$ cat config.mk
export PLATFORM = asap7
export DESIGN_NAME = bit_serializer
export DESIGN_NICKNAME = d
export VERILOG_FILES = /design/src/rtl/bit_serializer.sv
export SDC_FILE = /design/constraint.sdc
export NUM_CORES = 1
export LEC_CHECK = 0
export BUFFER_PORTS_ARGS = -buffer_cell BUFx2_ASAP7_75t_R
export CAP_MARGIN = 25
export CELL_PAD_IN_SITES_DETAIL_PLACEMENT = 0
export CELL_PAD_IN_SITES_GLOBAL_PLACEMENT = 2
export CORE_AREA = 1 1 6.9 7.1
export CORNER = TC
export DETAILED_ROUTE_END_ITERATION = 7
export DIE_AREA = 0 0 7.9 8.1
export PLACE_DENSITY_LB_ADDON = 0.25
export SETUP_SLACK_MARGIN = 50.0
export SYNTH_ARGS = -nofsm -noshare
export SYNTH_HDL_FRONTEND = slang
export SYNTH_SLANG_ARGS = --single-unit
$ cat constraint.sdc
# times in ps, capacitances in fF
create_clock -name clk -period 169 [get_ports clk]
set_input_delay 8.45 -clock clk [delete_from_list [all_inputs] [get_ports clk]]
set_output_delay 8.45 -clock clk [all_outputs]
set_load 3 [all_outputs]
$ cat src/rtl/bit_serializer.sv
// bit_serializer: MSB-first parallel-to-serial front end with valid/ready intake.
// Define BIT_SERIALIZER_PARITY_EN to append an even-parity bit after bit 0.
module bit_serializer #(
  parameter int   WIDTH    = 8,
  parameter int   DIV      = 1,
  parameter logic IDLE_LVL = 1'b1
) (
  input  logic             clk,
  input  logic             rst,
  input  logic [WIDTH-1:0] din,
  input  logic             din_valid,
  output logic             din_ready,
  output logic             out,
  output logic             out_valid,
  output logic             busy,
  output logic             done
);
  localparam int BW = $clog2(WIDTH + 1);
  localparam int DW = DIV > 1 ? $clog2(DIV) : 1;
`ifdef BIT_SERIALIZER_PARITY_EN
  typedef enum logic [1:0] {IDLE, SHIFT, PAR} state_t;
`else
  typedef enum logic [1:0] {IDLE, SHIFT} state_t;
`endif
  state_t state, nxt;
  logic [WIDTH-1:0] sh;
  logic [BW-1:0] bcnt;
  logic tick, last;
  generate
    if (DIV > 1) begin : g_div
      logic [DW-1:0] dcnt;
      always_ff @(posedge clk or negedge rst)
        if (!rst) dcnt <= '0;
        else dcnt <= (state == IDLE || tick) ? '0 : dcnt + 1'b1;
      assign tick = dcnt == DW'(DIV - 1);
    end else begin : g_nodiv
      assign tick = 1'b1;
    end
  endgenerate
  assign last = (bcnt == BW'(WIDTH - 1)) && tick;
  always_ff @(posedge clk or negedge rst)
    if (!rst) state <= IDLE;
    else state <= nxt;
  always_comb begin
    nxt = state;
    case (state)
      IDLE:    nxt = din_valid ? SHIFT : IDLE;
`ifdef BIT_SERIALIZER_PARITY_EN
      SHIFT:   nxt = last ? PAR : SHIFT;
      PAR:     nxt = tick ? IDLE : PAR;
`else
      SHIFT:   nxt = last ? IDLE : SHIFT;
`endif
      default: nxt = IDLE;
    endcase
  end
  assign din_ready = state == IDLE;
  assign busy      = !din_ready;
  assign out_valid = busy;
`ifdef BIT_SERIALIZER_PARITY_EN
  logic par;
  always_ff @(posedge clk or negedge rst)
    if (!rst) par <= 1'b0;
    else if (din_ready && din_valid) par <= ^din;
  assign out = state == SHIFT ? sh[WIDTH-1] : state == PAR ? par : IDLE_LVL;
`else
  assign out = state == SHIFT ? sh[WIDTH-1] : IDLE_LVL;
`endif
  // bcnt holds at its terminal value; it is only cleared by the next load
  always_ff @(posedge clk or negedge rst)
    if (!rst) begin
      sh   <= '0;
      bcnt <= '0;
      done <= 1'b0;
    end else begin
      done <= busy && nxt == IDLE;
      if (din_ready && din_valid) begin
        sh   <= din;
        bcnt <= '0;
      end else if (state == SHIFT && tick) begin
        sh   <= {sh[WIDTH-2:0], 1'b0};
        bcnt <= last ? bcnt : bcnt + 1'b1;
      end
    end
endmodule

# Word-level counts from Yosys, hierarchy flattened
# Cells that the tools add are included.
# totals
latchBits	0
register_bits	15
memories	0
mem_bits_rw	0
in_bits	11
elab_cells	24
rom_bits	0
out_inout_bits	5
# classes
n_bitwise	0
n_reduce_logical	7
add_sub_neg	1
order_cmp	0
shifts	0
n_eq_ne	3
n_mux	9
n_div	0
n_mul	0
# ops
cell	count
$mux W8	2
$mux W4	3
$add A4 B1 Y4 const B	1
$eq A4 B3 Y1 const B	1
$logic_not A2 Y1	2
$mux W1	3
$eq A2 B1 Y1 const B	1
$logic_and A1 B1 Y1	2
$ne A2 B1 Y1 const B	1
$pmux W1 S2	1
$reduce_and A2 Y1	1
$reduce_bool A2 Y1	1
$logic_not A1 Y1	1

# Depth between registers and ports, before layout
# Gate-level depths: netlist (run 1).
# logic_depth
depth_word	5
ltp_mapped	5
ltp_nobuf	3

# Least setup slack after synthesis (run 1)
# No wires, ideal clock.
# synth_timing
path_type	reg2reg
from	reg state[0]
to	reg bcnt[2]
period_less_slack_ps	194.4
stages_incl_launch_ff	5
required_ps	140.6
n_path_buf	2
arrival_ps	165.9
path_slack_ps	-25.4
setup_time_ps	28.4
cell_sequence	DFFASRHQNx1 -> BUFx6f -> BUFx3 -> OA21x2 -> AOI221x1
# synth_between
elab_chain_cells	4
elab_cells_between_ends	7
classes_between	2 x eq/ne; 1 x mux; 4 x reduce/logical
# synth_lines
item	line_no	text
start: declaration	25	state_t state, nxt;
start signal: assignment	43	else state <= nxt;
$logic_not A2 Y1	57	assign din_ready = state == IDLE;
$logic_and A1 B1 Y1	77	if (din_ready && din_valid) begin
$ne A2 B1 Y1 (no source line) / $reduce_bool A2 Y1 (equally long branches)	n/a	
$reduce_and A2 Y1 (no source line)	n/a	
end signal: assignment	82	bcnt <= last ? bcnt : bcnt + 1'b1;
end: declaration	27	logic [BW-1:0] bcnt;
# Parallel ways exist; a longest one is shown, timed or not.
# A chain may end at the register's enable or synchronous reset.

# Final worst setup path (run 1)
# layout_timing
from	reg state[0]
to	out out
# layout_between
elab_chain_cells	2
# layout_lines
item	line_no	text
$eq A2 B1 Y1	67	assign out = state == SHIFT ? sh[WIDTH-1] : IDLE_LVL;
$mux W1	67	
end: declaration	13	output logic out,
# No other way between the ends.

==> results of run 1 <==
==> registers in the layout, summed over array words and instances, names as in the netlist <==
signal  flops
state       1
sh          8
done        1
bcnt        4
==> kinds of logic after synthesis <==
family	Yosys count	share of synthesized area, %
AO/OA/AOI/OAI	24	27.7
AND/OR/NAND/NOR	17	14.5
flip-flops	14	48.0
buffers and inverters	11	9.49
other	1	0.395
==> per-stage QoR <==
stage	cell area, um^2	hold slack (ps)
floorplan	12.0	-12.7
global placement	14.4	17.4
detailed placement	14.4	17.4
CTS	15.6	2.95
global route	15.7	1.85
finish	15.7	4.03
==> cell usage after synthesis <==
master | instances | share of area (%)
INVx5_ASAP7_75t_R | 1 | 0.92
AND3x4_ASAP7_75t_R | 1 | 1.8
BUFx12f_ASAP7_75t_R | 1 | 2.4
AOI21x1_ASAP7_75t_R | 6 | 6.3
AO31x2_ASAP7_75t_R | 2 | 4.2
BUFx3_ASAP7_75t_R | 1 | 0.79
BUFx6f_ASAP7_75t_R | 2 | 2.6
AOI22x1_ASAP7_75t_R | 1 | 1.3
AOI221x1_ASAP7_75t_R | 1 | 1.8
INVx2_ASAP7_75t_R | 1 | 0.53
NAND2x1_ASAP7_75t_R | 9 | 7.1
AOI211x1_ASAP7_75t_R | 1 | 1.6
OA21x2_ASAP7_75t_R | 4 | 3.7
AO21x1_ASAP7_75t_R | 3 | 2.4
AND2x2_ASAP7_75t_R | 1 | 0.79
INVx1_ASAP7_75t_R | 4 | 1.6
OA211x2_ASAP7_75t_R | 6 | 6.3
OR2x2_ASAP7_75t_R | 3 | 2.4
TIEHIx1_ASAP7_75t_R | 1 | 0.40
BUFx2_ASAP7_75t_R | 1 | 0.66
NOR2x1_ASAP7_75t_R | 3 | 2.4
DFFASRHQNx1_ASAP7_75t_R | 14 | 48
==> path summary, 6_finish.rpt <==
check | startpoint | end | slack, ps | cells after the start
min in group asynchronous | rst | done$_DFF_PN0_ | 13 | 4
max reg2reg | state[0]$_DFF_PN0_ | bcnt[1]$_DFFE_PN0P_ | -25 | 5
max in group asynchronous | rst | sh[0]$_DFFE_PN0P_ | 135 | 4
min reg2reg | sh[6]$_DFFE_PN0P_ | sh[7]$_DFFE_PN0P_ | 54 | 1
max | state[0]$_DFF_PN0_ | out | -29 | 5
min | din[2] | sh[2]$_DFFE_PN0P_ | 4 | 4
==> power groups by stage <==
stage          clock (mW)  sequential (mW)  combinational, mW
2_1_floorplan           0            0.200              0.209
3_3_place_gp            0            0.197              0.265
3_5_place_dp            0            0.198              0.266
4_1_cts            0.0483            0.196              0.313
5_1_grt            0.0518            0.199              0.327
6_report           0.0468            0.196              0.314
==> worst max-delay path: stages, from the launching register on <==
cell and delay [ps]:
DFFASRHQNx1_ASAP7_75t_R 67, BUFx6f_ASAP7_75t_R 27, INVx8_ASAP7_75t_R 9, BUFx6f_ASAP7_75t_R 16, NAND2x2_ASAP7_75t_R 8, BUFx6f_ASAP7_75t_R 19
==> timing repair <==
| action | CTS | global route |
|---|---|---|
| pin swaps | 2 | 1 |
| setup buffers | 2 | 1 |
| hold buffers | 4 | 0 |
| gates resized for setup | 19 | 0 |
| hold endpoints to repair | 15 | 0 |
| setup endpoints to repair | 19 | 19 |
==> per-layer routing <==
layer / track usage, % / up-vias
M5: 2.44 / 0
M3: 6.92 / 41
M6: 0 / 0
M1: - / 296
M2: 8.90 / 414
M4: 1.75 / 11
M7: 0 / -
==> final cells by class <==
type | count | area (um^2) | share of cell area [%]
flip-flops and latches | 14 | 5.31 | 33.9
tie cells | 14 | 0.612 | 3.91
inverters | 6 | 0.379 | 2.42
clock buffers | 3 | 0.219 | 1.40
multi-input cells | 41 | 4.90 | 31.3
well taps | 44 | 1.28 | 8.19
repair buffers | 31 | 2.97 | 19.0
==> impl.org, run 1 <==
** Layout
- Compared with the post-synthesis result, the final layout area differs by 41.6%.
- Excluding fillers, the count of instances in the completed layout stands at 153.
- Final core utilization :: 45.2%
- In the layout the commonest cells are 17 x BUFx2_ASAP7_75t_R, 14 x DFFASRHQNx1_ASAP7_75t_R, 14 x TIEHIx1_ASAP7_75t_R.
- Number of filler cells placed in the layout :: 190
- At the end of the flow, the number of nets in the layout was 122.
- N_diodes :: 0
- The library cell used most frequently in the layout, excluding fill and tap cells, is BUFx2_ASAP7_75t_R.
- The post-route netlist has 51.4% of its cells at a drive strength greater than 1.

** Clock tree
- Clock tree synthesis inserted a total of 3 buffers.
- The clock drives 14 sinks.
- Clock-pin slew was measured on the worst setup and hold paths at 23 ps.
- Max Buffers Root-to-Sink :: 2
- Worst skew pair latency :: 41 ps
- TritonCTS clock tree :: done
- The cell sitting at the root of the clock tree is a BUFx2_ASAP7_75t_R.
- H-tree depth reported by CTS :: 1

** Die
- Std cell rows :: 22
- I/O pin count :: 16
- Die boundary height :: 8.10 um
- Horizontal die dimension :: 7.90 um
- The die covers 64.0 um^2.
- Starting Density :: 31.9%
- Core region area :: 34.6 um^2

** Timing
- Total negative slack for setup checks :: -143 ps
- The final count of hold timing violations was 0.
- Dividing the final minimum period by the clock period gives 117%.
- For the pin with the worst max-slew slack, the measured transition is 62.3 ps.
- Time the final worst path needs with I/O delays and setup :: 198 ps
- Setup repair after global routing could not meet its margin everywhere.
- Final setup violation count :: 13
- Across the routed clock network, the largest skew measured is 2.66 ps.
- Worst slew slack as a fraction of its limit :: 80.5%
- Upper clock frequency limit :: 5060 MHz
- The max-slew violation count was 0.
- Post-route setup slack :: -28.6 ps

** Detailed routing
- Routed Wire Length :: 188 um
- Wire length on M2 :: 72 um
- Violation count after the first detailed-routing iteration :: 20
- After detailed routing, the average wire length per cell comes to 1.23 um.
- Wire segments on M4 add up to 23 um in the final route.
- Top layer used by detailed routing :: M5
- Remaining antenna violation count after routing :: 0
- After detailed routing, the number of vias per cell comes to 4.98.
- In the detailed route, the total length drawn on M3 is 81 um.
- The final route contains 762 vias.
- Detailed-routing iteration count for the pre-antenna-repair pass :: 2
- DRC viols :: 0

** Pwr
- Switching component of the power :: 201 uW
- Switching share of total power :: 36.1%
- Cell leakage power :: 10.9 nW
- Total power of the final layout :: 557 uW
- Proportion of power drawn by flip-flops and latches :: 35.2%
- Worst vdd rail ir drop :: 18.5 mV
- Share of total power in combinational logic :: 56.4%
- Internal power :: 356 uW
- In this run the power density over the cells is 35500 nW/um^2.
- Clock network power share :: 8.4%

** Global route
- Pin count of the biggest net entering global routing :: 15
- Vias in the first global route :: 743
- Congestion Overflow GR :: 0
- Global routing used 4.01% of the available tracks across all layers.
- Wire length of the first global-routing pass :: 315 um

** Critical path
- Biggest fanout along the worst timing path :: 4
- Worst setup SP type :: register
- STA classifies the critical path endpoint as an output port.
- CP Class :: register to output port
- Data on the critical path is required at its endpoint by 161 ps.
- Data arrival time of the critical path :: 189 ps

** Synth
- Part of the Yosys area used for sequential elements :: 48.0%
- The netlist uses 22 different library cells.
- In this run the cell area of the synthesized design comes to 11.1 um^2.
- After synthesis the netlist holds a flip-flop and latch count of 14.
- For this run, the number of Yosys warnings is 1.
- Number of standard cells after synthesis :: 67
- Average size of a mapped cell :: 0.165 um^2

** Hold path
- Worst hold-check path type :: input port to register

** Placement
- The HPWL after detailed placement is 144 um.
- Number of port buffers :: 15
- Weighted congestion at the end of routability-driven global placement :: 0.457
- Timing analysis after detailed placement gives a worst setup slack of -2.42 ps.
- The number of placed instances, taps included, is 143.

** Outcome
- Run status :: finished, violations left
- Violations in the final reports :: setup timing

** Job
- Max-cap violations in this run came to 0.
Power figures use the tool's default switching activity.
==> run 2, diff against run 1 <==
--- a/config.mk
+++ b/config.mk
@@ -9,10 +9,10 @@
 export CAP_MARGIN = 25
 export CELL_PAD_IN_SITES_DETAIL_PLACEMENT = 0
 export CELL_PAD_IN_SITES_GLOBAL_PLACEMENT = 2
-export CORE_AREA = 1 1 6.9 7.1
+export CORE_AREA = 1 1 9.3 5.4
 export CORNER = TC
 export DETAILED_ROUTE_END_ITERATION = 7
-export DIE_AREA = 0 0 7.9 8.1
+export DIE_AREA = 0 0 10.3 6.4
 export PLACE_DENSITY_LB_ADDON = 0.25
 export SETUP_SLACK_MARGIN = 50.0
 export SYNTH_ARGS = -nofsm -noshare
==> run 2 against run 1 <==
  * The flow still finishes with violations (setup timing)
  * Sequential cell count stayed put
  * Critical path depth stayed put
  * Wire length is 2.7% higher
  * Via count is 2.2% lower
  * Combinational power is 4% lower
  * Global-route usage hardly changed
  * Largest cell class unchanged
==> impl.org, run 2 (synthesized netlist as in run 1, its figures left out) <==
** Hold path
- The kind of path behind the tightest hold check is input port to register (unchanged).

** Detailed routing
- DR vias :: 745 (was 762)
- The number of nets with antenna violations after routing came to 0 (unchanged).
- Via-to-Cell Ratio :: 5.32 (was 4.98)
- Routed Wire Length :: 193 um (was 188 um)
- Detailed-routing iteration count for the pre-antenna-repair pass :: 2 (unchanged)
- The average wire per cell in the routed design is 1.38 um (was 1.23 um).
- The DRC violations left was 0 (unchanged).
- Violation count after the first detailed-routing iteration :: 26 (was 20)

** Critical path
- The required time reported for the critical path endpoint came to 161 ps (about the same).
- Worst setup SP type :: register (unchanged)
- The biggest fanout along the worst timing path was 4 (unchanged).
- Data arrival time of the critical path :: 182 ps (was 189 ps)
- Category of the worst setup path capture point :: output port (unchanged)
- The class of the most critical setup path was register to output port (unchanged).

** Layout
- The post-synthesis to final-layout area growth was 36.4% (was 41.6%).
- Largest registers in the final layout: sh x8, bcnt x4 (unchanged).
- Top library cells by usage in the layout, fill and taps aside :: 19 x BUFx2_ASAP7_75t_R, 14 x DFFASRHQNx1_ASAP7_75t_R, 14 x TIEHIx1_ASAP7_75t_R (was 17 x BUFx2_ASAP7_75t_R, 14 x DFFASRHQNx1_ASAP7_75t_R, 14 x TIEHIx1_ASAP7_75t_R)
- Number of flip-flops under the largest register name :: 8 (unchanged)
- Most common cell after layout, fill and taps aside :: BUFx2_ASAP7_75t_R (unchanged)
- The number of diodes added for antenna fixing is 0 (unchanged).
- The final non-filler cell area was 15.1 um^2 (was 15.7 um^2).
- Post-layout nets :: 121 (was 122)
- Share of layout cells above drive strength 1 :: 50.9% (was 51.4%)
- Final core utilization :: 42.3% (was 45.2%)
- Filler-free cell count of the finished design :: 140 (was 153)
- The largest register by flop count is sh (unchanged).

** Timing
- The max-slew violation count was 0 (unchanged).
- Final setup violation count :: 16 (was 13)
- Post-route fraction of the period consumed by the critical path :: 113% (was 117%)
- RSZ-0062 raised after global routing :: yes (unchanged)
- Transition time at the pin with the least slew margin :: 65.3 ps (was 62.3 ps)
- The final count of hold timing violations was 0 (unchanged).
- The highest attainable clock frequency came to 5250 MHz (was 5060 MHz).
- The post-route minimum period is 191 ps (was 198 ps).
- Post-route setup slack :: -21.7 ps (was -28.6 ps)
- Worst slew slack as a fraction of its limit :: 79.6% (was 80.5%)
- Total negative slack for setup checks :: -204 ps (was -143 ps)
- Final setup skew :: 2.71 ps (was 2.66 ps)

** Pwr
- The share of total power in combinational logic was 55.2% (was 56.4%).
- The power per cell area came to 36200 nW/um^2 (was 35500 nW/um^2).
- The share of power burned in registers came to 36.0% (was 35.2%).
- The leakage power figure was 10.4 nW (was 10.9 nW).
- The net switching component of the power is 200 uW (was 201 uW).
- Worst vdd rail ir drop :: 6.60 mV (was 18.5 mV)
- The cell-internal power came to 346 uW (was 356 uW).
- The portion of total power attributed to the clock network is 8.8% (was 8.4%).
- Switching share of total power :: 36.5% (was 36.1%)

** Global route
- Vias in the first global route :: 758 (was 743)
- The largest net degree at the start of global routing was 15 (unchanged).
- Global-route usage over all layers :: 4.00% (was 4.01%)
- The global-route congestion overflow total is 0 (unchanged).
- The wire length of the first global-routing pass is 331 um (was 315 um).

** Die
- The die outline width was 10.3 um (was 7.90 um).
- The number of top-level pins was 16 (unchanged).
- Die boundary height :: 6.40 um (was 8.10 um)
- The placeable core region was 35.7 um^2 (was 34.6 um^2).
- The die area was 65.9 um^2 (was 64.0 um^2).
- Std cell rows :: 16 (was 22)
- The effective utilization at floorplan came to 31.0% (was 31.9%).

** Placement
- Number of port buffers :: 15 (unchanged)
- The minimum setup slack after placement was -0.383 ps (was -2.42 ps).
- Placed cell area :: 13.8 um^2 (was 14.4 um^2)
- DP Cell Count :: 128 (was 143)
- Weighted congestion at the end of routability-driven global placement :: 0.491 (was 0.457)
- Detailed Place HPWL :: 141 um (was 144 um)

** Clock tree
- The number of sinks on the clock net is 14 (unchanged).
- Worst skew pair latency :: 41 ps (about the same)
- The cell at the root of the clock tree was BUFx2_ASAP7_75t_R (unchanged).
- TritonCTS clock tree :: done (unchanged)
- Max Buffers Root-to-Sink :: 2 (unchanged)
- The maximum level of the CTS H-tree came to 1 (unchanged).
- Clock transition at path regs :: 24 ps (was 23 ps)
- Number of clock buffers inserted by TritonCTS :: 3 (unchanged)

** Outcome
- Run status :: finished, violations left (unchanged)
- Violations in the final reports :: setup timing (unchanged)

** Job
- Max Cap Viol :: 0 (unchanged)
## run 2: metrics by stage
step | power [mW] | hold WS, ps
floorplan | 0.409 | -12.7
finish | 0.546 | 2.95
global route | 0.568 | 1.58
CTS | 0.545 | 1.75
global placement | 0.456 | 18.0
detailed placement | 0.457 | 17.4
## run 2: final cells by class
class | count | area [um^2]
Fill cell | 203 | 20.6
Sequential cell | 14 | 5.31
Clock buffer | 3 | 0.219
Inverter | 6 | 0.379
Multi-Input combinational cell | 41 | 4.90
Tap cell | 32 | 0.933
Tie cell | 14 | 0.612
Timing Repair Buffer | 30 | 2.74
## run 2: power groups by stage
stage	Combinational, mW	Clock, mW	Sequential (mW)
floorplan	0.209	0	0.200
global placement	0.257	0	0.199
detailed placement	0.258	0	0.199
CTS	0.298	0.0494	0.197
global route	0.316	0.0519	0.200
finish	0.301	0.0479	0.197
## run 2: critical path, stage by stage (launching register included)
cell,delay [ps]
DFFASRHQNx1_ASAP7_75t_R,63
BUFx6f_ASAP7_75t_R,26
INVx8_ASAP7_75t_R,8
BUFx12f_ASAP7_75t_R,15
NAND2x2_ASAP7_75t_R,8
BUFx6f_ASAP7_75t_R,19
## run 2: routing by layer
layer,wire [um],up-vias,GRT usage (%),share of wire [%]
M7,0,-,0,0
M6,0,0,0,0
M5,8,0,1.71,4.1
M4,12,9,1.87,6.2
M3,78,29,6.64,40
M2,93,413,9.61,48
M1,-,294,-,-
## run 2: path summary, 6_finish.rpt
path	to	from	depth (start not counted)	slack, ps
max in group asynchronous	sh[1]$_DFFE_PN0P_	rst	4	133
hold reg to reg	sh[5]$_DFFE_PN0P_	sh[4]$_DFFE_PN0P_	1	55
setup / recovery	out	state[0]$_DFF_PN0_	5	-22
setup reg to reg	sh[1]$_DFFE_PN0P_	state[0]$_DFF_PN0_	5	-21
min in group asynchronous	sh[7]$_DFFE_PN0P_	rst	4	13
hold / removal	sh[4]$_DFFE_PN0P_	din[4]	4	3
## run 2: what timing repair did
action,4_1_cts,5_1_grt
resized for setup,7,1
hold endpoints to repair,15,0
setup buffers,4,1
setup endpoints to repair,19,19
hold buffers,4,0
==> run 3, diff against run 2 <==
--- a/config.mk
+++ b/config.mk
@@ -5,14 +5,15 @@
 export SDC_FILE = /design/constraint.sdc
 export NUM_CORES = 1
 export LEC_CHECK = 0
+export ABC_AREA = 1
 export BUFFER_PORTS_ARGS = -buffer_cell BUFx2_ASAP7_75t_R
 export CAP_MARGIN = 25
 export CELL_PAD_IN_SITES_DETAIL_PLACEMENT = 0
 export CELL_PAD_IN_SITES_GLOBAL_PLACEMENT = 2
-export CORE_AREA = 1 1 9.3 5.4
+export CORE_AREA = 1 1 9.5 5.5
 export CORNER = TC
 export DETAILED_ROUTE_END_ITERATION = 7
-export DIE_AREA = 0 0 10.3 6.4
+export DIE_AREA = 0 0 10.5 6.5
 export PLACE_DENSITY_LB_ADDON = 0.25
 export SETUP_SLACK_MARGIN = 50.0
 export SYNTH_ARGS = -nofsm -noshare
==> run 3 against run 2 <==
  * The flow still finishes with violations (setup timing)
  * Combinational power grew 7.0%
  * Non-clock buffer count did not move
  * Sequential share of layout area shrank 1.0 points
  * Largest cell class unchanged
  * Synthesized cell count rose by 21%
  * Final area up 3.0%
  * Largest power group unchanged
  * Sequential cell count is the same
  * Critical endpoint unchanged
==> impl.org, run 3 <==
** Outcome
- Run status :: finished, violations left (unchanged)
- Violations in the final reports: setup timing (unchanged).

** Pwr
- The power per cell area came to 36000 nW/um^2 (was 36200 nW/um^2).
- Worst vdd rail ir drop :: 5.98 mV (was 6.60 mV)
- The net switching component of the power was 219 uW (was 200 uW).
- Switching share of total power :: 39.1% (was 36.5%)
- Cell leakage power :: 12.3 nW (was 10.4 nW)
- Clock network power share :: 12.5% (was 8.8%)
- The cell-internal power was 341 uW (was 346 uW).
- The share of power burned in registers came to 30.0% (was 36.0%).
- Total power of the final layout :: 560 uW (was 546 uW)
- The share of total power in combinational logic was 57.5% (was 55.2%).

** Clock tree
- The maximum count of clock buffers along a single path is 2 (unchanged).
- The insertion delay to the later sink of the worst-skew pair is 43 ps (was 41 ps).
- The maximum level of the CTS H-tree is 1 (unchanged).
- Clock transition at path regs :: 27 ps (was 24 ps)
- Number of clock buffers inserted by TritonCTS :: 3 (unchanged)
- Root Buffer :: BUFx2_ASAP7_75t_R (unchanged)
- The clock tree from TritonCTS was done (unchanged).
- Sinks on Clock Net :: 14 (unchanged)

** Detailed routing
- Via-to-Cell Ratio :: 5.14 (was 5.32)
- The DRC violations left came to 0 (unchanged).
- Wire length per cell :: 1.33 um (was 1.38 um)
- The number of detailed-routing iterations run before antenna repair was 2 (unchanged).
- Routed Wire Length :: 206 um (was 193 um)
- The detailed router's first-iteration violation count was 16 (was 26).
- The number of nets with antenna violations after routing was 0 (unchanged).
- The total via count after detailed routing came to 796 (was 745).

** Critical path
- Worst path cell trace :: INVx4 > BUFx6f > NAND2x2 > BUFx6f (was BUFx6f > INVx8 > BUFx12f > NAND2x2 > BUFx6f)
- The library cell contributing the largest single delay on the critical path is DFFASRHQNx1_ASAP7_75t_R (unchanged).
- Depth of the most critical reg-to-reg path :: 5 (unchanged)
- The required time reported for the critical path endpoint was 161 ps (about the same).
- The critical path endpoint category was an output port (unchanged).
- The number of logic stages on the critical path including buffering came to 4 (was 5).
- Cell with the most instances on the worst path :: BUFx6f_ASAP7_75t_R (unchanged)
- The delay contributed by the slowest stage of the critical path came to 81 ps (was 63 ps).
- Biggest fanout along the worst timing path :: 3 (was 4)
- Data arrival time of the critical path :: 187 ps (was 182 ps)
- The dominant delay contributor by cell family on the critical path is flip-flops (was buffers and inverters).
- The class of the most critical setup path is register to output port (unchanged).
- The start point of the critical path is state[0]$_DFF_PN0_ (unchanged).
- Register-to-register setup slack :: -24 ps (was -21 ps)
- Worst R2R End :: bcnt[0]$_DFFE_PN0P_ (was sh[1]$_DFFE_PN0P_)
- The type of origin of the critical path is a register (unchanged).
- The reg-to-reg startpoint was state[0]$_DFF_PN0_ (unchanged).
- The number of buffer and inverter stages on the critical path came to 3 (was 4).

** Layout
- The flip-flop count of the largest register after layout is 8 (unchanged).
- The final design utilization came to 42.7% (was 42.3%).
- The total number of nets in the final design was 135 (was 121).
- N_diodes :: 0 (unchanged)
- Fin area :: 15.5 um^2 (was 15.1 um^2)
- Most common cell after layout, fill and taps aside :: BUFx2_ASAP7_75t_R (unchanged)
- Register with the most flip-flops :: sh (unchanged)
- Largest registers in the final layout :: sh x8, bcnt x4 (unchanged)
- The final cell count without fillers is 155 (was 140).
- Share of layout cells above drive strength 1 :: 30.9% (was 50.9%)
- Area grow syn2layout :: 42.3% (was 36.4%)
- The number of inserted filler cells in the final layout was 209 (was 203).
- Top library cells by usage in the layout, fill and taps aside: 17 x BUFx2_ASAP7_75t_R, 15 x AND3x1_ASAP7_75t_R, 14 x DFFASRHQNx1_ASAP7_75t_R, 14 x TIEHIx1_ASAP7_75t_R, 12 x INVx1_ASAP7_75t_R (was 19 x BUFx2_ASAP7_75t_R, 14 x DFFASRHQNx1_ASAP7_75t_R, 14 x TIEHIx1_ASAP7_75t_R).

** Timing
- The worst hold slack after final layout was 3.88 ps (was 2.95 ps).
- Post-route setup slack :: -26.2 ps (was -21.7 ps)
- The max-slew violation count is 0 (unchanged).
- Transition time at the pin with the least slew margin :: 60.6 ps (was 65.3 ps)
- RSZ-0062 raised after global routing :: yes (unchanged)
- Upper clock frequency limit :: 5120 MHz (was 5250 MHz)
- Time the final worst path needs with I/O delays and setup :: 195 ps (was 191 ps)
- Total negative slack for setup checks :: -278 ps (was -204 ps)
- The worst slew margin relative to its limit is 81.1% (was 79.6%).
- Post-route fraction of the period consumed by the critical path :: 115% (was 113%)
- The final count of hold timing violations came to 0 (unchanged).
- The final-report setup violation count was 18 (was 16).
- The clock skew after layout is 3.71 ps (was 2.71 ps).

** Synth
- The leading register cell type out of synthesis was DFFASRHQNx1_ASAP7_75t_R (unchanged).
- Share of synthesized flip-flops with an asynchronous set or reset :: 100% (unchanged)
- Most common cell in the netlist :: AND3x1_ASAP7_75t_R (was DFFASRHQNx1_ASAP7_75t_R)
- Average size of a mapped cell :: 0.135 um^2 (was 0.165 um^2)
- Library cell with the largest summed area after synthesis :: DFFASRHQNx1_ASAP7_75t_R (unchanged)
- The gate count of the mapped netlist is 81 (was 67).
- Total standard cell area after synthesis :: 10.9 um^2 (was 11.1 um^2)
- Leading post-synthesis cells by cell area :: DFFASRHQNx1_ASAP7_75t_R 49%, AND3x1_ASAP7_75t_R 12%, NOR2x1_ASAP7_75t_R 8.0% (was DFFASRHQNx1_ASAP7_75t_R 48%, NAND2x1_ASAP7_75t_R 7.1%, AOI21x1_ASAP7_75t_R 6.3%)
- The number of distinct standard cells referenced by the synthesized netlist is 16 (was 22).
- Flop and latch count out of synthesis :: 14 (unchanged)
- Yosys warning total :: 1 (unchanged)
- List of most frequent post-synthesis cells: 15 x AND3x1_ASAP7_75t_R, 14 x DFFASRHQNx1_ASAP7_75t_R, 12 x INVx1_ASAP7_75t_R, 10 x NOR2x1_ASAP7_75t_R, 7 x OR3x1_ASAP7_75t_R (was 14 x DFFASRHQNx1_ASAP7_75t_R, 9 x NAND2x1_ASAP7_75t_R, 6 x AOI21x1_ASAP7_75t_R, 6 x OA211x2_ASAP7_75t_R).
- The sequential fraction of the synthesis area is 48.6% (was 48.0%).
- Post-synth top area share :: 48.6% (was 48.0%)

** Placement
- Number of port buffers :: 15 (unchanged)
- The standard cell area after detailed placement was 13.6 um^2 (was 13.8 um^2).
- The number of cells in the design after placement is 141 (was 128).
- The placer congestion estimate came to 0.482 (was 0.491).
- Detailed Place HPWL :: 147 um (was 141 um)
- Post-Place Setup Slack :: -5.10 ps (was -0.383 ps)

** Die
- The die outline width came to 10.5 um (was 10.3 um).
- Die boundary height :: 6.50 um (was 6.40 um)
- The placeable core region was 36.4 um^2 (was 35.7 um^2).
- The number of top-level pins was 16 (unchanged).
- The die area came to 68.3 um^2 (was 65.9 um^2).
- The number of standard-cell rows in the floorplan is 16 (unchanged).
- Starting Density :: 30.0% (was 31.0%)

** Hold path
- The cell depth of the worst hold path was 3 (was 4).
- Worst Hold Path EP :: sh[3]$_DFFE_PN0P_ (was sh[4]$_DFFE_PN0P_)
- Worst hold-check path type :: input port to register (unchanged)
- The startpoint of the tightest hold check path was din[3] (was din[4]).

** Job
- Max Cap Viol :: 0 (unchanged)

** Global route
- The wire length of the first global-routing pass is 348 um (was 331 um).
- Global-route usage over all layers :: 4.15% (was 4.00%)
- The largest net degree at the start of global routing came to 15 (unchanged).
- The global-route congestion overflow total came to 0 (unchanged).
- Vias in the first global route :: 766 (was 758)
==> run 3: cell type report <==
type / count / area [um^2] / share of cell area (%)
Tie cell: 14 / 0.612 / 3.94
Sequential cell: 14 / 5.31 / 34.1
Timing Repair Buffer: 30 / 3.06 / 19.7
Clock buffer: 4 / 0.394 / 2.53
Tap cell: 32 / 0.933 / 6.00
Multi-Input combinational cell: 48 / 4.62 / 29.7
Inverter: 13 / 0.612 / 3.94
==> run 3: kinds of logic (layout without fill, tap and decap cells) <==
kind of cell / Yosys count / after routing / synth area share, %
AOI/OAI and AO/OA: 7 / 7 / 7.21
other: 1 / 14 / 0.401
buffers and inverters: 18 / 47 / 9.21
DFF: 14 / 14 / 48.6
and+or+nand+nor: 41 / 41 / 34.6
==> run 3: layer usage <==
metal | vias up | global-route usage (%) | part of all wire [%] | routed length (um)
M6 | 0 | 0 | 0 | 0
M3 | 33 | 6.58 | 42 | 87
M1 | 323 | - | - | -
M5 | 0 | 1.10 | 2.4 | 5
M7 | - | 0 | 0 | 0
M2 | 430 | 10.3 | 48 | 99
M4 | 10 | 2.54 | 6.8 | 14
==> run 3: worst max-delay path by stage <==
stage / to / slack, ps
after floorplan: bcnt[1]$_DFFE_PN0P_ / -36
after global placement: sh[1]$_DFFE_PN0P_ / -3
after detailed placement: sh[0]$_DFFE_PN0P_ / -5
after CTS: busy / -29
after global routing: out / -35
final: out / -26
==> run 3: worst register-to-register path, stage by stage, from the launching register on <==
cell and delay [ps]:
DFFASRHQNx1_ASAP7_75t_R 81, INVx4_ASAP7_75t_R 17, BUFx3_ASAP7_75t_R 23, AND2x4_ASAP7_75t_R 20, AOI21x1_ASAP7_75t_R 17, OAI21x1_ASAP7_75t_R 17
==> run 3: repair_timing <==
item / 4_1_cts / 5_1_grt
hold buffers: 4 / 0
cloned: 2 / 0
setup endpoints to repair: 19 / 19
setup buffers: 4 / 0
hold endpoints to repair: 15 / 0
pin swaps: 2 / 4
gates resized for setup: 18 / 3
==> run 3: power by group through the flow <==
stage	clock network, mW	registers (mW)	logic, mW
floorplan	0	0.171	0.187
finish	0.0699	0.168	0.322
global route	0.0745	0.171	0.338
CTS	0.0718	0.167	0.314
global placement	0	0.169	0.243
detailed placement	0	0.170	0.244
